[src/rtl/scan_fifo.sv]
// scan_fifo: result buffer between the counter and the NIOS readout.
// Each rising edge of stop_step captures {time_in, signals_in} into a FIFO.
// NIOS pops entries with rd_req. A two-register window on the shared
// addr/data bus reports status and accepts flush / clear-overflow commands.
module scan_fifo #(
  parameter int         DEPTH_LOG2 = 4,
  parameter logic [7:0] BASE_ADDR  = 8'h40
) (
  input  logic                  clock50Mhz,
  input  logic                  reset,
  input  logic [7:0]            addr,
  input  logic [7:0]            data,
  input  logic                  write,
  output logic [7:0]            data_out,
  input  logic                  stop_step,
  input  logic [31:0]           time_in,
  input  logic [31:0]           signals_in,
  input  logic                  rd_req,
  output logic [31:0]           rd_time,
  output logic [31:0]           rd_signals,
  output logic                  rd_valid,
  output logic [DEPTH_LOG2:0]   level,
  output logic                  full,
  output logic                  empty,
  output logic                  overflow
);

  localparam int DEPTH = 1 << DEPTH_LOG2;
  localparam logic [7:0]            DROP_ADDR = BASE_ADDR + 8'd1;
  localparam logic [DEPTH_LOG2-1:0] PTR_ONE   = {{(DEPTH_LOG2-1){1'b0}}, 1'b1};
  localparam logic [DEPTH_LOG2:0]   LVL_ONE   = {{DEPTH_LOG2{1'b0}}, 1'b1};
  localparam logic [DEPTH_LOG2:0]   LVL_ZERO  = {(DEPTH_LOG2+1){1'b0}};
  localparam logic [DEPTH_LOG2:0]   LVL_FULL  = {1'b1, {DEPTH_LOG2{1'b0}}};

  logic [63:0]           mem [DEPTH];
  logic [DEPTH_LOG2-1:0] wptr;
  logic [DEPTH_LOG2-1:0] rptr;
  logic                  stop_q;
  logic [7:0]            drop_cnt;

  logic                  capture_ev;
  logic                  pop;
  logic                  push;
  logic                  drop;
  logic                  reg_sel;
  logic                  flush;
  logic                  clr;
  logic [DEPTH_LOG2:0]   level_next;
  logic [7:0]            level_ext;
  logic                  unused_bits;

  // Decode capture, pop, drop and register commands for this cycle.
  always_comb begin
    capture_ev = stop_step & ~stop_q;
    // Pop sees the pre-edge empty flag, so a capture into an empty FIFO
    // cannot be popped in the same cycle.
    pop        = rd_req & ~empty;
    // At full, a same-cycle pop frees the slot the capture lands in.
    push       = capture_ev & (~full | pop);
    drop       = capture_ev & ~push;
    reg_sel    = write & (addr == BASE_ADDR);
    flush      = reg_sel & data[0];
    clr        = reg_sel & data[1];
    case ({push, pop})
      2'b10:   level_next = level + LVL_ONE;
      2'b01:   level_next = level - LVL_ONE;
      default: level_next = level;
    endcase
  end

  // Previous stop_step level for rising-edge detection; cleared by reset so
  // a level held high across reset release produces one capture.
  always_ff @(posedge clock50Mhz) begin
    if (!reset) begin
      stop_q <= 1'b0;
    end else begin
      stop_q <= stop_step;
    end
  end

  // Entry storage; deliberately not reset.
  always_ff @(posedge clock50Mhz) begin
    if (reset && !flush && push) begin
      mem[wptr] <= {time_in, signals_in};
    end
  end

  // Pointers, occupancy flags and the popped-data output registers.
  always_ff @(posedge clock50Mhz) begin
    if (!reset) begin
      wptr       <= '0;
      rptr       <= '0;
      level      <= LVL_ZERO;
      empty      <= 1'b1;
      full       <= 1'b0;
      rd_valid   <= 1'b0;
      rd_time    <= 32'h0000_0000;
      rd_signals <= 32'h0000_0000;
    end else if (flush) begin
      wptr     <= '0;
      rptr     <= '0;
      level    <= LVL_ZERO;
      empty    <= 1'b1;
      full     <= 1'b0;
      rd_valid <= 1'b0;
    end else begin
      if (push) begin
        wptr <= wptr + PTR_ONE;
      end
      if (pop) begin
        rptr                  <= rptr + PTR_ONE;
        {rd_time, rd_signals} <= mem[rptr];
      end
      rd_valid <= pop;
      level    <= level_next;
      empty    <= (level_next == LVL_ZERO);
      full     <= (level_next == LVL_FULL);
    end
  end

  // Sticky overflow flag and saturating drop counter; a drop in the same
  // cycle as a clear command wins over the clear.
  always_ff @(posedge clock50Mhz) begin
    if (!reset) begin
      overflow <= 1'b0;
      drop_cnt <= 8'd0;
    end else if (flush) begin
      overflow <= 1'b0;
      drop_cnt <= 8'd0;
    end else if (drop) begin
      overflow <= 1'b1;
      if (clr) begin
        drop_cnt <= 8'd1;
      end else if (drop_cnt != 8'hFF) begin
        drop_cnt <= drop_cnt + 8'd1;
      end else begin
        drop_cnt <= drop_cnt;
      end
    end else if (clr) begin
      overflow <= 1'b0;
      drop_cnt <= 8'd0;
    end else begin
      overflow <= overflow;
      drop_cnt <= drop_cnt;
    end
  end

  // Combinational register read mux for the top-level data selector.
  always_comb begin
    level_ext = 8'(level);
    case (addr)
      BASE_ADDR: data_out = {overflow, full, empty, level_ext[4:0]};
      DROP_ADDR: data_out = drop_cnt;
      default:   data_out = 8'h00;
    endcase
  end

  assign unused_bits = ^{data[7:2], level_ext[7:5]};

endmodule

[config.mk]
export PLATFORM = ihp-sg13g2
export DESIGN_NAME = scan_fifo
export DESIGN_NICKNAME = d
export VERILOG_FILES = /design/src/rtl/scan_fifo.sv
export SDC_FILE = /design/constraint.sdc
export NUM_CORES = 1
export LEC_CHECK = 0
export BUFFER_PORTS_ARGS = -buffer_cell sg13g2_buf_2
export CAP_MARGIN = 20
export CORE_MARGIN = 20
export CORE_UTILIZATION = 60
export DETAILED_ROUTE_END_ITERATION = 10
export PLACE_DENSITY = 0.81
export SLEW_MARGIN = 15
export SYNTH_ARGS = -nofsm -noshare
export SYNTH_HDL_FRONTEND = slang
export SYNTH_SLANG_ARGS = --single-unit
[constraint.sdc]
create_clock -name clock50Mhz -period 1.9 [get_ports clock50Mhz]
set_clock_uncertainty 0.05 [all_clocks]
set_input_delay 0.19 -clock clock50Mhz [delete_from_list [all_inputs] [get_ports clock50Mhz]]
set_output_delay 0.19 -clock clock50Mhz [all_outputs]
set_load 0.05 [all_outputs]
[ihp-sg13g2_excerpts/config.mk]
# From ihp-sg13g2/config.mk (excerpt)
# The design's config.mk overrides what is set with ?=.
export DONT_USE_CELLS += \
sg13g2_lgcp_1 \
sg13g2_sighold \
sg13g2_slgcp_1 \
sg13g2_dfrbp_2
export IO_PLACER_V ?= Metal2
export IO_PLACER_H ?= Metal3
export CORE_MARGIN ?= 17.5
export PLACE_DENSITY ?= 0.65
export MIN_ROUTING_LAYER    ?= Metal2
export MAX_ROUTING_LAYER    ?= Metal5
[ihp-sg13g2_excerpts/tech.lef]
# From ihp-sg13g2/lef/sg13g2_tech.lef (excerpt)
LAYER Metal1
  TYPE ROUTING ;
  DIRECTION HORIZONTAL ;
  PITCH 0.42 ;
  WIDTH 0.16 ;
END Metal1
LAYER Metal2
  TYPE ROUTING ;
  DIRECTION VERTICAL ;
  PITCH 0.48 ;
  WIDTH 0.20 ;
END Metal2
LAYER Metal3
  TYPE ROUTING ;
  DIRECTION HORIZONTAL ;
  PITCH 0.42 ;
  WIDTH 0.20 ;
END Metal3
LAYER Metal4
  TYPE ROUTING ;
  DIRECTION VERTICAL ;
  PITCH 0.48 ;
  WIDTH 0.20 ;
END Metal4
LAYER Metal5
  TYPE ROUTING ;
  DIRECTION HORIZONTAL ;
  PITCH 0.42 ;
  WIDTH 0.20 ;
END Metal5
# From ihp-sg13g2/lef/sg13g2_stdcell.lef (excerpt)
SITE CoreSite
  CLASS CORE ;
  SIZE 0.48 BY 3.78 ;
END CoreSite
[ihp-sg13g2_excerpts/setRC.tcl]
# From ihp-sg13g2/setRC.tcl (excerpt)
# kohm/um and pF/um, for estimates until the routed wires are extracted.
set_layer_rc -layer Metal2 -resistance 2.53519E-03 -capacitance 1.69121E-04
set_layer_rc -layer Metal3 -resistance 1.54329E-03 -capacitance 1.82832E-04
set_layer_rc -layer Metal4 -resistance 6.31424E-04 -capacitance 1.66454E-04
set_layer_rc -layer Metal5 -resistance 6.84051E-04 -capacitance 8.57431E-05
set_wire_rc -signal -resistance 2.07259E-03 -capacitance 1.73072E-04
set_wire_rc -clock -resistance 2.48603E-03 -capacitance 1.44812E-04
[ihp-sg13g2_excerpts/cells.lib]
/* An excerpt, not the whole library; the values are those that the flow read. It holds, for a
   selection of cell families, the type with the most instances after synthesis of run 1. It also
   covers part of the worst setup path after synthesis of run 1. Delay tables are given for some
   arcs of that path, cut to the rows and columns near its slews and loads. Where several tables fit
   an arc's edges, the slowest sets its delay; tables that set no delay on this path are left out.
   Other cells, attributes and tables are omitted. */
/* ihp-sg13g2/lib/sg13g2_stdcell_typ_1p20V_25C.lib */
library (sg13g2_stdcell_typ_1p20V_25C) {
  delay_model : table_lookup;
  capacitive_load_unit (1,pf);
  leakage_power_unit : "1pW";
  time_unit : "1ns";
  voltage_unit : "1V";
  input_threshold_pct_fall : 50;
  input_threshold_pct_rise : 50;
  nom_temperature : 25;
  nom_voltage : 1.2;
  output_threshold_pct_fall : 50;
  output_threshold_pct_rise : 50;
  slew_lower_threshold_pct_fall : 20;
  slew_lower_threshold_pct_rise : 20;
  slew_upper_threshold_pct_fall : 80;
  slew_upper_threshold_pct_rise : 80;
  operating_conditions (sg13g2_stdcell_typ_1p20V_25C) {
    process : 1;
    temperature : 25;
    voltage : 1.2;
  }
  lu_table_template (TIMING_DELAY_7x7ds1) {
    variable_1 : input_net_transition;
    variable_2 : total_output_net_capacitance;
  }
  cell (sg13g2_a21oi_2) {
    area : 14.5152;
    pin (Y) {
      direction : "output";
      function : "!((A1*A2)+B1)";
      timing () {
        related_pin : "A2";
        timing_sense : negative_unate;
        timing_type : combinational;
        cell_rise (TIMING_DELAY_7x7ds1) {
          index_1 ("0.0186, 0.0966");
          index_2 ("0.001, 0.0468");
          values ( \
            "0.0509954, 0.185723", \
            "0.0785486, 0.218856" \
          );
        }
      }
    }
    pin (A1) {
      direction : "input";
      capacitance : 0.00581304;
    }
    pin (A2) {
      direction : "input";
      capacitance : 0.00608028;
    }
    pin (B1) {
      direction : "input";
      capacitance : 0.00564011;
    }
  }
  cell (sg13g2_buf_1) {
    area : 7.2576;
    cell_leakage_power : 110.317;
    pin (X) {
      direction : "output";
      function : "A";
    }
    pin (A) {
      direction : "input";
      capacitance : 0.00226339;
    }
  }
  cell (sg13g2_buf_4) {
    area : 14.5152;
    pin (X) {
      direction : "output";
      function : "A";
      timing () {
        related_pin : "A";
        timing_sense : positive_unate;
        timing_type : combinational;
        cell_fall (TIMING_DELAY_7x7ds1) {
          index_1 ("0.0186, 0.0966, 0.174");
          index_2 ("0.001, 0.0936, 0.156");
          values ( \
            "0.0624446, 0.126646, 0.162059", \
            "0.0998451, 0.165055, 0.200625", \
            "0.124525, 0.191821, 0.227359" \
          );
        }
      }
    }
    pin (A) {
      direction : "input";
      capacitance : 0.00370215;
    }
  }
  cell (sg13g2_dfrbpq_1) {
    area : 48.9888;
    cell_leakage_power : 510.516;
    pin (Q) {
      direction : "output";
      function : "IQ";
      timing () {
        related_pin : "CLK";
        timing_sense : non_unate;
        timing_type : rising_edge;
        cell_fall (TIMING_DELAY_7x7ds1) {
          index_1 ("0.0186, 0.0966");
          index_2 ("0.039, 0.0648");
          values ( \
            "0.243731, 0.300859", \
            "0.281603, 0.338701" \
          );
        }
      }
    }
    pin (CLK) {
      direction : "input";
      capacitance : 0.00276968;
    }
    pin (D) {
      direction : "input";
      capacitance : 0.00141962;
    }
    pin (RESET_B) {
      direction : "input";
      capacitance : 0.00508666;
    }
    ff (IQ,IQN) {
      clear : "RESET_B'";
      clocked_on : "CLK";
      next_state : "D";
    }
  }
  cell (sg13g2_mux2_1) {
    area : 18.144;
    cell_leakage_power : 246.339;
    pin (X) {
      direction : "output";
      function : "(!S*A0)+(S*A1)";
      timing () {
        related_pin : "S";
        timing_sense : negative_unate;
        timing_type : combinational;
        when : "(A0 * !A1)";
        cell_rise (TIMING_DELAY_7x7ds1) {
          index_1 ("0.0186, 0.0966, 0.174");
          index_2 ("0.001, 0.0234");
          values ( \
            "0.115562, 0.184804", \
            "0.148863, 0.218209", \
            "0.169573, 0.238893" \
          );
        }
      }
    }
    pin (A0) {
      direction : "input";
      capacitance : 0.00278055;
    }
    pin (A1) {
      direction : "input";
      capacitance : 0.00288461;
    }
    pin (S) {
      direction : "input";
      capacitance : 0.00505031;
    }
  }
  cell (sg13g2_nand2b_1) {
    area : 9.072;
    pin (Y) {
      direction : "output";
      function : "!(!A_N*B)";
      timing () {
        related_pin : "A_N";
        timing_sense : positive_unate;
        timing_type : combinational;
        cell_fall (TIMING_DELAY_7x7ds1) {
          index_1 ("0.0966, 0.174, 0.3294");
          index_2 ("0.001, 0.0234");
          values ( \
            "0.0948581, 0.191487", \
            "0.11484, 0.211766", \
            "0.142651, 0.240671" \
          );
        }
      }
    }
    pin (A_N) {
      direction : "input";
      capacitance : 0.00224218;
    }
    pin (B) {
      direction : "input";
      capacitance : 0.00302537;
    }
  }
  cell (sg13g2_or4_2) {
    area : 16.3296;
    pin (X) {
      direction : "output";
      function : "(A+B+C+D)";
      timing () {
        related_pin : "C";
        timing_sense : positive_unate;
        timing_type : combinational;
        cell_fall (TIMING_DELAY_7x7ds1) {
          index_1 ("0.0186, 0.0966");
          index_2 ("0.001, 0.0468, 0.078");
          values ( \
            "0.211683, 0.317055, 0.362439", \
            "0.237544, 0.34299, 0.38849" \
          );
        }
      }
    }
    pin (A) {
      direction : "input";
      capacitance : 0.00256792;
    }
    pin (B) {
      direction : "input";
      capacitance : 0.00249513;
    }
    pin (C) {
      direction : "input";
      capacitance : 0.0024635;
    }
    pin (D) {
      direction : "input";
      capacitance : 0.00237806;
    }
  }
}
# Yosys cells after proc, flatten, opt, wreduce, memory -nomap -nowiden

Memory sizes are Yosys's and may differ from the RTL's. A register that Yosys moved wholly into a read port is not among the register bits.
Index checks and enable logic that the tools add are counted.
Widths: inputs -> output; s select.

Register bits: 26
RAM bits: 1024
Input bits: 85
Output and inout port bits: 81
Memories: 1

Memory list:

| memory | depth | bits a word | read ports | clocked after Yosys merged registers in | wr ports | line | source |
|---|---|---|---|---|---|---|---|
| mem    | 16    | 64          | 1          | 1                                       | 1        | 35   | `logic [63:0] mem [DEPTH];` |

Add/subtract/negate cells: 5
Equality and inequality tests: 6
Muxes and demuxes: 10
Bitwise gates (word level): 14
Reduce and logical (&&, ||, !) cells: 10

Operators with widths:

| kind                | count |
|---|---|
| $mux 8              | 4 |
| $eq 8x7->1 const B  | 2 |
| $pmux 8 s2          | 1 |
| $pmux 5 s2          | 1 |
| $add 4x1->4 const B | 2 |
| $add 8x1->8 const B | 1 |
| $ne 8x8->1 const B  | 1 |
| $and 1x1->1         | 7 |
| $not 1->1           | 6 |
| $add 5x1->5 const B | 1 |
| $eq 5x5->1 const B  | 1 |
| $logic_not 5->1     | 1 |
| $sub 5x1->5 const B | 1 |
| $mux 1              | 4 |
| $reduce_and 2->1    | 2 |
| $reduce_bool 2->1   | 2 |
| $eq 2x1->1 const B  | 1 |
| $eq 2x2->1 const B  | 1 |
| $logic_and 1x1->1   | 2 |
| $logic_not 1->1     | 2 |
| $reduce_or 2->1     | 1 |
| $or 1x1->1          | 1 |

# Logic depth before layout (Yosys ltp)

Gate-level depths: netlist of run 1.

Depth after elaboration: 8
Mapped depth: 11

# Worst setup path after synthesis of run 1

No wires, ideal clock.

Path type: reg2reg
Start point: register empty
End point: memory mem[6][15]
Library setup time: 0.118 ns
Arrival: 1.381 ns
Path slack: 0.351 ns
Cell stages (with the launch flop): 11
Path buffers: 5
Clock period less this slack: 1.549 ns
Cells stage by stage: dfrbpq_1 -> nand2b_1 -> buf_1 -> a21oi_2 -> nand2b_1 -> buf_4 -> or4_2 -> buf_8 -> buf_16 -> buf_16 -> mux2_1

Longest elaborated chain between the ends: 7

RTL lines:

| what                         | line | source |
|---|---|---|
| from (decl)                  | 24   | `output logic empty,` |
| from (signal assigned)       | 116  | `empty <= (level_next == LVL_ZERO);` |
| $not 1->1                    | 57   | `pop = rd_req & ~empty;` |
| $and 1x1->1                  | 57   |  |
| $or 1x1->1                   | 59   | `push = capture_ev & (~full \| pop);` |
| $and 1x1->1                  | 59   |  |
| $logic_and 1x1->1            | 83   | `if (reset && !flush && push) begin` |
| $mux 1                       | 83   |  |
| $mux 1 (not written as such) | 84   | `mem[wptr] <= {time_in, signals_in};` |
| to (decl)                    | 35   |  |

Every way passes these cells.

# Final worst setup path of run 1

Start point: input port stop_step
End point: memory mem[11][14]

Longest elaborated chain between the ends: 5

RTL lines:

| what                         | line | source |
|---|---|---|
| from (decl)                  | 15   | `input logic stop_step,` |
| $and 1x1->1                  | 54   | `capture_ev = stop_step & ~stop_q;` |
| $and 1x1->1                  | 59   |  |
| $logic_and 1x1->1            | 83   |  |
| $mux 1                       | 83   |  |
| $mux 1 (not written as such) | 84   |  |

Every way passes these cells.

# Use of the excerpt's cells after synthesis of run 1

Cells by type:

| cell type                     | count | total area (sq um) |
|---|---|---|
| dfrbpq_1                      | 1114  | 54573.5 |
| mux2_1                        | 1025  | 18597.6 |
| buf_1                         | 218   | 1582.2 |
| buf_4                         | 23    | 333.8 |
| nand2b_1                      | 5     | 45.4 |
| or4_2                         | 2     | 32.7 |
| a21oi_2                       | 1     | 14.5 |
| types not in the excerpt (27) | 883   | 17825.0 |
| total                         | 3271  | 93004.6 |

# Slew, load and delay along the worst setup path after synthesis of run 1

No wires, ideal clock.

Path type: reg2reg
Launch clock arrival: 0.0000 ns

Arc by arc:

| cell type | pins     | transitions  | input transition (ns) | output load (pF) | cell delay (ns) |
|---|---|---|---|---|---|
| dfrbpq_1  | CLK to Q | rise to fall | 0.0000                | 0.0580           | 0.2768 |
| nand2b_1  | A_N to Y | fall to fall | 0.1818                | 0.0022           | 0.1216 |
| buf_1     | A to X   | fall to fall | 0.0340                | 0.0150           | 0.0938 |
| a21oi_2   | A2 to Y  | fall to rise | 0.0555                | 0.0145           | 0.1044 |
| nand2b_1  | B to Y   | rise to fall | 0.0947                | 0.0036           | 0.0727 |
| buf_4     | A to X   | fall to fall | 0.0430                | 0.0353           | 0.0980 |
| or4_2     | C to X   | fall to fall | 0.0420                | 0.0084           | 0.2365 |
| buf_8     | A to X   | fall to fall | 0.0612                | 0.0252           | 0.0919 |
| buf_16    | A to X   | fall to fall | 0.0264                | 0.1038           | 0.0852 |
| buf_16    | A to X   | fall to fall | 0.0354                | 0.0500           | 0.0798 |
| mux2_1    | S to X   | fall to rise | 0.0258                | 0.0014           | 0.1199 |

Arrival: 1.3807 ns
Data required time: 1.7322 ns
Path slack: 0.3514 ns

==> flow_metrics.py, run 1 <==
metrics = {
    "pwr": {
        "p_per_area_mw_per_mm2": 554,
        "total_power_mw": 62.9,
        "p_leak_nw": 3450,
        "peakVddDrop_mv": 10.4,
    },
    "worst_setup_path": {
        "crit_buf_inv": 5,
        "required_ps": 2130,
        "critPathMaxFanout": 7,
        "worstPathArrival_ps": 2080,
        "critPathKind": "input port to flip-flop",
        "crit_top_cell": "buf_4",
        "cp_slowest_cell": "dlygate4sd3_1",
        "path_cells": "dlygate4sd3_1 > buf_2 > nand2b_1 > a21oi_2 > nand3_1 > buf_4 > nor3_2 > buf_4 > buf_1 > mux2_1",
        "worst_r2r_path_depth": 8,
        "slowest_delay_ps": 360,
        "rrSetupSlack_ps": 70,
        "rr_endpoint": "mem[11][14]",
        "cp-start-kind": "input port",
        "cp_top_family": "buffers and inverters",
        "crit-reg2reg-launch": "empty",
        "crit_path_end_kind": "flip-flop",
    },
    "logic_synthesis": {
        "ys_ff_latch": 1114,
        "synth-compound-area-share_pct": 2.44,
        "synth_warnings": 1,
        "synth_cell_types": 34,
        "ys_seq_area_share_pct": 58.7,
        "synthTopCellsByArea": "dfrbpq_1, mux2_1, mux4_1",
        "synthXorXnorAreaFrac_pct": 0.203,
        "syn-mean-instance-area_sq_um": 28.4,
        "synth.area.mux_share_pct": 30.5,
        "syn_area_sq_mm": 0.0930,
        "synth_cells": 3271,
        "synth_top_flop_cell": "dfrbpq_1",
        "synth-simple-area-share_pct": 2.40,
        "synth_comb_area_leader": "multiplexers",
        "synth_top_area_share_pct": 58.7,
        "synth_top_area_cell": "dfrbpq_1",
    },
    "global_routing": {
        "grt_max_degree": 17,
        "grt_pass1_vias": 32561,
        "grt_overflow": 0,
        "grt_util_metal3_pct": 18.2,
        "grtUsagemetal4_pct": 0.197,
        "busiest_layer": "Metal2",
        "grt.total_usage_pct": 11.7,
        "grt_pass1_wl_um": 258000,
        "antenna_found_initial": 1,
        "grtUsagemetal2_pct": 29.5,
    },
    "die": {
        "rows": 103,
        "pin_count": 166,
        "die_area_sq_mm": 0.188,
        "core_area_sq_mm": 0.153,
        "start_util_pct": 60.8,
        "floorplan.die.height_um": 434,
        "dieWidth_um": 434,
        "taps": 0,
    },
    "min_path": {
        "hold_end": "mem[15][53]",
        "hp-class": "input port to flip-flop",
        "whs_path_depth": 3,
        "hp-start": "time_in[21]",
    },
    "clock_tree": {
        "clock_sinks": 1114,
        "cts_root_buffer": "buf_16",
        "clockBufferDepth": 4,
        "htree_num_levels": 5,
        "numCtsBuffers": 189,
        "path_clk_slew_ps": 20,
        "cts_tree": "built",
        "clkLatencyLatePin_ps": 410,
    },
    "placed_design": {
        "place_area_sq_mm": 0.103,
        "gp_congestion": 0.481,
        "dpl.hpwl_um": 125000,
        "portBuffers": 159,
    },
    "timing": {
        "finalHoldViolCount": 0,
        "setup_viol": 0,
        "maxSlewViolCount": 0,
        "max_freq_mhz": 539,
        "finalCriticalPeriod_ps": 1860,
        "relSlewSlack_pct": 83.3,
        "fanout_violations": 2,
        "tightest_slew_ps": 420,
        "period_share_pct": 97.7,
    },
    "detailed_routing": {
        "drtIter0Drc": 1437,
        "drtAntennaViolNets": 0,
        "vias": 30100,
        "wl_per_cell_um": 34.9,
        "wl_metal4_um": 2970,
        "vias_per_cell": 6.05,
        "totalWireLength_um": 174000,
        "wl_metal2_um": 96700,
        "wl_metal3_um": 74100,
        "drc": 0,
        "drt_pass1_iterations": 5,
    },
    "final_layout": {
        "nFillCells": 5477,
        "multi_input_area_sq_mm": 0.0331,
        "seq_area_sq_mm": 0.0546,
        "nets": 5042,
        "final_cell_area_sq_mm": 0.114,
        "syn2layout_area_growth_pct": 22.0,
        "final_cell_mix": "dfrbpq_1, tiehi, mux2_1, buf_1, buf_2",
        "layout-drive-gt1-share_pct": 12.9,
    },
    "run_status": {
        "violations": "fanout limit",
        "outcome": "complete, but fails checks",
    },
    "run": {
        "drv_cap": 0,
    },
}
-- cell families after synthesis --
family	after synthesis
AND/OR/NAND/NOR	231
AO/OA/AOI/OAI	221
flip-flops	1114
multiplexers	1281
other	1
XOR/XNOR	13
buffers and inverters	410
-- flip-flops by register name, summed over array words and instances, names as in the netlist --
| name | flops |
|---|---|
| mem | 1024 |
| level | 5 |
| stop_q | 1 |
| drop_cnt | 8 |
| rptr | 4 |
| empty | 1 |
| rd_valid | 1 |
| overflow | 1 |
| rd_signals | 32 |
| rd_time | 32 |
| wptr | 4 |
| full | 1 |
-- synthesized netlist by cell type, drive strengths merged, types with 7 or more instances --
cell type	number
a21oi	9
a22oi	136
and2	68
buf	389
dfrbpq	1114
inv	21
mux2	1025
mux4	256
nand2	9
nand3	74
nor2	25
nor2b	7
nor3	20
nor4	9
o21ai	73
xnor2	9
-- cell type report --
cell class | instances | share of cell area (%)
inverter | 21 | 0.101
tie | 1114 | 7.12
timing repair buffer | 771 | 7.47
antenna | 8 | 0.0384
multi-input combinational | 1746 | 29.1
clock buffer | 202 | 8.07
sequential | 1114 | 48.1
-- metrics by stage --
stage	setup TNS (ps)	std cells	utilization (%)	worst slack (ps)	hold WS, ps
floorplan	0	4384	-	351	227
global placement	-4550	4700	67.5	-155	225
detailed placement	-9240	4700	67.5	-167	231
CTS	0	4962	74.1	27.4	10.2
global route	-46.3	4969	74.1	-16.0	11.2
finish	0	4976	74.2	44.5	95.0
-- worst max-delay path by stage --
stage	startpoint	end	slack, ps	depth (start not counted)
3_5_place_dp	write	mem[5][36]	-170	10
4_1_cts	empty	mem[13][38]	30	8
3_3_place_gp	write	mem[5][36]	-150	10
6_report	stop_step	mem[11][14]	40	10
5_1_grt	empty	mem[11][15]	-20	8
2_1_floorplan	empty	mem[6][15]	350	10
-- where the power goes --
part | switching (mW) | internal, mW | total [mW]
sequential | 0.704 | 34.3 | 35.0
combinational | 2.28 | 2.87 | 5.15
clock | 7.33 | 15.5 | 22.8
total | 10.3 | 52.6 | 62.9
-- per-layer routing --
metal / part of all wire (%) / vias to the layer above
Metal2: 56 / 14141
Metal1: - / 15521
Metal3: 43 / 434
Metal5: 0.021 / -
Metal4: 1.7 / 4
-- worst min-delay path: cells and delay by family --
kind	cells	cell delay [ps]
buffers and inverters	2	200
muxes	1	140
-- what timing repair did --
action                                  CTS  global route
gates cloned                              0             0
pin swaps                                 1             3
resized for setup                         0             1
endpoints found under the hold margin   161             0
hold buffers                             57             0
setup buffers                             3             6
endpoints found under the setup margin    3            91
(Power assumes the default switching activity.)
==> run 2: changes to the inputs <==
--- a/config.mk
+++ b/config.mk
@@ -5,12 +5,15 @@
 export SDC_FILE = /design/constraint.sdc
 export NUM_CORES = 1
 export LEC_CHECK = 0
+export ABC_CLOCK_PERIOD_IN_PS = 1900
 export BUFFER_PORTS_ARGS = -buffer_cell sg13g2_buf_2
 export CAP_MARGIN = 20
+export CORE_ASPECT_RATIO = 0.6
 export CORE_MARGIN = 20
 export CORE_UTILIZATION = 60
 export DETAILED_ROUTE_END_ITERATION = 10
 export PLACE_DENSITY = 0.81
+export RECOVER_POWER = 25
 export SLEW_MARGIN = 15
 export SYNTH_ARGS = -nofsm -noshare
 export SYNTH_HDL_FRONTEND = slang
==> flow_metrics.py, run 2 (synthesis results as in run 1) <==
metrics = {
    "run_status": {
        "outcome": "complete, but fails checks",
        "violations": "fanout limit",
    },
    "detailed_routing": {
        "wl_metal4_um": 2200,
        "drc": 0,
        "wl_per_cell_um": 35.4,
        "vias": 29935,
        "drtIter0Drc": 1402,
        "drt_pass1_iterations": 5,
        "wl_metal3_um": 87300,
        "drtAntennaViolNets": 0,
        "wl_metal2_um": 87200,
        "totalWireLength_um": 177000,
        "vias_per_cell": 6.00,
    },
    "timing": {
        "relSlewSlack_pct": 82.8,
        "finalHoldViolCount": 0,
        "maxSlewViolCount": 0,
        "max_freq_mhz": 543,
        "fanout_violations": 1,
        "rsz0062_at_grt": "true",
        "tightest_slew_ps": 432,
        "layout_setup_ws_ps": 57.8,
        "setup_viol": 0,
        "finalCriticalPeriod_ps": 1840,
        "period_share_pct": 97.0,
    },
    "pwr": {
        "p_int_mw": 52.6,
        "combPwrFrac_pct": 8.2,
        "total_power_mw": 63.0,
        "switching_share_pct": 16.5,
        "peakVddDrop_mv": 7.03,
        "p_per_area_mw_per_mm2": 552,
        "p_clk_share_pct": 36.3,
        "power_frac_seq_pct": 55.6,
        "p_switching_mw": 10.4,
        "p_leak_nw": 3340,
    },
    "global_routing": {
        "grt_pass1_vias": 33210,
        "grt_overflow": 0,
        "grt.total_usage_pct": 11.9,
        "grt_pass1_wl_um": 263000,
        "antenna_found_initial": 0,
        "grt_max_degree": 17,
    },
    "worst_setup_path": {
        "cp-start-kind": "flip-flop",
        "crit_buf_inv": 4,
        "critPathMaxFanout": 8,
        "cp_slowest_cell": "dfrbpq_1",
        "critPathKind": "flip-flop to flip-flop",
        "required_ps": 2140,
        "crit_top_cell": "buf_2",
        "crit_path_end_kind": "flip-flop",
        "worstPathArrival_ps": 2080,
        "slowest_delay_ps": 210,
        "cp_top_family": "buffers and inverters",
        "path_cells": "nand2b_2 > a21oi_2 > buf_1 > nand3_1 > buf_4 > nor3_2 > buf_2 > buf_2 > mux2_1",
    },
    "clock_tree": {
        "path_clk_slew_ps": 20,
        "clock_sinks": 1114,
        "cts_tree": "built",
        "clkLatencyLatePin_ps": 420,
        "cts_root_buffer": "buf_16",
        "numCtsBuffers": 189,
        "htree_num_levels": 5,
        "clockBufferDepth": 4,
    },
    "run": {
        "drv_cap": 0,
    },
    "final_layout": {
        "nets": 5066,
        "antennaDiodeCount": 0,
        "syn2layout_area_growth_pct": 22.7,
        "largest_reg_flops": 1024,
        "reg_top3": "mem (1024), rd_signals (32), rd_time (32)",
        "final_cell_mix": "dfrbpq_1, tiehi, mux2_1, buf_1, mux4_1",
        "layout-drive-gt1-share_pct": 11.9,
        "top_register": "mem",
    },
    "die": {
        "rows": 79,
        "dieWidth_um": 548,
        "floorplan.die.height_um": 345,
        "start_util_pct": 61.3,
        "taps": 0,
        "pin_count": 166,
        "core_area_sq_mm": 0.152,
        "die_area_sq_mm": 0.189,
    },
    "placed_design": {
        "portBuffers": 159,
        "pre_cts_ws_ps": -130,
        "gp_congestion": 0.520,
        "dpl.hpwl_um": 128000,
    },
    "min_path": {
        "hp-class": "input port to flip-flop",
    },
}
run 2: changes by cell type in the layout (fill, tap and decap cells not counted), sizes merged:
cell / change
buf: +14
dlygate4sd3: +10
antennanp: -8
run 2: path summary, 6_finish.rpt:
kind | from | end | slack (ps) | cells past startpoint
worst min register to register | rd_signals[11] | rd_signals[11] | 230 | 2
worst min-delay path | signals_in[10] | mem[15][10] | 120 | 3
worst max register to register | empty | mem[13][27] | 60 | 9
worst max-delay path | empty | mem[13][27] | 60 | 9
run 2: power groups by stage:
stage / Combinational [mW] / Sequential [mW] / Clock (mW)
2_1_floorplan: 3.61 / 35.2 / 0
3_3_place_gp: 4.87 / 35.2 / 0
3_5_place_dp: 4.96 / 35.2 / 0
4_1_cts: 5.13 / 35.0 / 22.9
5_1_grt: 5.51 / 35.1 / 23.7
6_report: 5.15 / 35.0 / 22.9
run 2: area by class of cell:
class | count | area (sq um)
Fill cell | 5376 | 37500
Tie cell | 1114 | 8080
Timing Repair Buffer | 795 | 9140
Multi-Input combinational cell | 1746 | 33000
Inverter | 21 | 114
Clock buffer | 202 | 9160
Sequential cell | 1114 | 54600
run 2: tightest hold or removal path, cell delays in order:
cell and delay, ps:
buf_2 90, buf_1 140, mux2_1 130
run 2: metal layers:
metal	GRT usage (%)	part of all wire, %	vias to the layer above
Metal1	-	-	15536
Metal2	26.7	49	14008
Metal3	21.4	49	389
Metal4	0.0755	1.2	2
Metal5	0	0.0085	-
run 2: what timing repair did:
item / 4_1_cts / 5_1_grt
endpoints found under the hold margin: 190 / 0
setup endpoints to repair: 118 / 593
hold buffers: 67 / 0
setup buffers: 10 / 15
pin swaps: 7 / 7
gates resized for setup: 3 / 27
run 2: per-stage QoR:
| stage | hold WS, ps | util [%] | instances | instance area, sq um | TNS [ps] |
|---|---|---|---|---|---|
| 6_report | 119 | 75.2 | 4992 | 114000 | 0 |
| 5_1_grt | 48.4 | 75.2 | 4992 | 114000 | -315 |
| 4_1_cts | 1.70 | 75.1 | 4977 | 114000 | 0 |
| 3_5_place_dp | 230 | 68.3 | 4698 | 104000 | -34400 |
| 3_3_place_gp | 226 | 68.3 | 4698 | 104000 | -8780 |
| 2_1_floorplan | 227 | - | 4384 | 101000 | 0 |
==> run 3: changes to the inputs <==
--- a/config.mk
+++ b/config.mk
@@ -10,9 +10,8 @@
 export CAP_MARGIN = 20
 export CORE_ASPECT_RATIO = 0.6
 export CORE_MARGIN = 20
-export CORE_UTILIZATION = 60
+export CORE_UTILIZATION = 45
 export DETAILED_ROUTE_END_ITERATION = 10
-export PLACE_DENSITY = 0.81
 export RECOVER_POWER = 25
 export SLEW_MARGIN = 15
 export SYNTH_ARGS = -nofsm -noshare
==> flow_metrics.py, run 3 (synthesis results as in run 1) <==
metrics = {
    "timing": {
        "setup_viol": 0,
        "layout_setup_ws_ps": 65.6,
        "setup_tns_ps": 0,
        "max_freq_mhz": 545,
        "maxSlewViolCount": 0,
        "tightest_slew_ps": 661,
        "relSlewSlack_pct": 73.7,
        "period_share_pct": 96.5,
        "fanout_violations": 1,
        "finalCriticalPeriod_ps": 1830,
        "rsz0062_at_grt": "false",
        "finalHoldViolCount": 0,
    },
    "worst_setup_path": {
        "critPathKind": "input port to flip-flop",
        "critPathMaxFanout": 8,
        "required_ps": 2150,
        "worst_r2r_path_depth": 9,
        "crit_path_end_kind": "flip-flop",
        "rr_endpoint": "mem[9][27]",
        "worstPathArrival_ps": 2090,
        "cp-start-kind": "input port",
        "crit-reg2reg-launch": "empty",
        "rrSetupSlack_ps": 150,
    },
    "global_routing": {
        "antenna_found_initial": 0,
        "grt_max_degree": 17,
        "grt_pass1_vias": 32972,
        "grt_overflow": 0,
        "grt.total_usage_pct": 9.37,
        "grt_pass1_wl_um": 264000,
    },
    "die": {
        "pin_count": 166,
        "die_area_sq_mm": 0.246,
        "start_util_pct": 45.6,
        "floorplan.die.height_um": 392,
        "core_area_sq_mm": 0.204,
        "dieWidth_um": 627,
        "rows": 92,
        "taps": 0,
    },
    "final_layout": {
        "largest_reg_flops": 1024,
        "final_cell_mix": "dfrbpq_1, tiehi, mux2_1, buf_1, mux4_1",
        "reg_top3": "mem (1024), rd_signals (32), rd_time (32)",
        "finalCoreUtilization_pct": 56.0,
        "syn2layout_area_growth_pct": 22.8,
        "layout-drive-gt1-share_pct": 11.2,
        "nets": 5067,
        "final_cells": 4994,
        "top_register": "mem",
    },
    "detailed_routing": {
        "drt_pass1_iterations": 5,
        "drtIter0Drc": 1112,
        "drc": 0,
        "totalWireLength_um": 182000,
        "vias_per_cell": 5.87,
        "vias": 29326,
        "drtAntennaViolNets": 0,
        "wl_per_cell_um": 36.4,
    },
    "placed_design": {
        "post-place-cells": 4711,
        "dpl.hpwl_um": 135000,
        "pre_cts_ws_ps": -284,
        "portBuffers": 159,
        "gp_congestion": 0.495,
    },
    "run_status": {
        "outcome": "complete, but fails checks",
        "violations": "fanout limit",
    },
    "pwr": {
        "peakVddDrop_mv": 8.44,
        "p_per_area_mw_per_mm2": 552,
        "p_leak_nw": 6500,
    },
    "min_path": {
        "hold_end": "mem[5][43]",
        "hp-start": "time_in[11]",
        "whs_path_depth": 3,
        "hp-class": "input port to flip-flop",
    },
    "run": {
        "drv_cap": 0,
    },
    "clock_tree": {
        "clockBufferDepth": 4,
        "clkLatencyLatePin_ps": 430,
        "path_clk_slew_ps": 20,
        "htree_num_levels": 5,
        "numCtsBuffers": 189,
        "cts_tree": "built",
        "clock_sinks": 1114,
        "cts_root_buffer": "buf_16",
    },
}
-- run 3: cell count changes in the layout (fill, tap and decap cells not counted), moves of 2 or more --
cell / change
buf_2: -24
buf_1: +26
nor3_2: -3
buf_4: +4
nor4_1: +2
nor4_2: -2
nor3_1: +3
buf_16: +11
buf_8: -16
-- run 3: per-stage QoR --
stage                     power (mW)  area [sq um]  hold WS, ps
final                           63.1        114000         94.3
after global routing            64.6        114000         1.03
after CTS                       63.3        115000         6.90
after detailed placement        40.3        104000          231
after global placement          40.2        104000          228
after floorplan                 38.8        101000          227
-- run 3: worst max path at each step --
stage	cells past startpoint	startpoint	slack, ps	end
floorplan	10	empty	350	mem[6][15]
global placement	10	write	-110	mem[12][46]
detailed placement	11	addr[7]	-280	mem[7][10]
CTS	8	empty	20	mem[11][34]
global route	9	empty	4	mem[13][13]
finish	10	addr[7]	70	mem[2][25]
-- run 3: where the power goes --
part | total, mW | internal [mW] | switching, mW
Sequential | 35.0 | 34.3 | 0.681
Combinational | 5.13 | 2.87 | 2.26
Clock | 23.0 | 15.5 | 7.49
-- run 3: layout make-up --
type	count	area, sq um
Antenna cell	1	5.44
Clock buffer	202	9160
Fill cell	9951	89800
Inverter	21	114
Multi-Input combinational cell	1746	33000
Sequential cell	1114	54600
Tie cell	1114	8080
Timing Repair Buffer	796	9290
-- run 3: repair_timing --
| item | in CTS | in global routing |
|---|---|---|
| endpoints found under the hold margin | 286 | 7 |
| gates cloned | 0 | 0 |
| setup endpoints to repair | 120 | 45 |
| hold buffers | 66 | 1 |
| setup buffers | 8 | 5 |
| gates resized for setup | 1 | 1 |
| pin swaps | 4 | 4 |
-- run 3: critical path: stages --
cell	delay [ps]
buf_2	60
nor4_1	260
nand4_1	350
o21ai_1	220
buf_8	130
buf_1	100
or4_2	160
buf_2	240
buf_4	200
mux2_1	170
-- run 3: per-layer routing --
layer,track usage (%),routed length (um)
Metal3,17.4,92200
Metal5,0,14
Metal4,0.131,1430
Metal2,20.1,88000
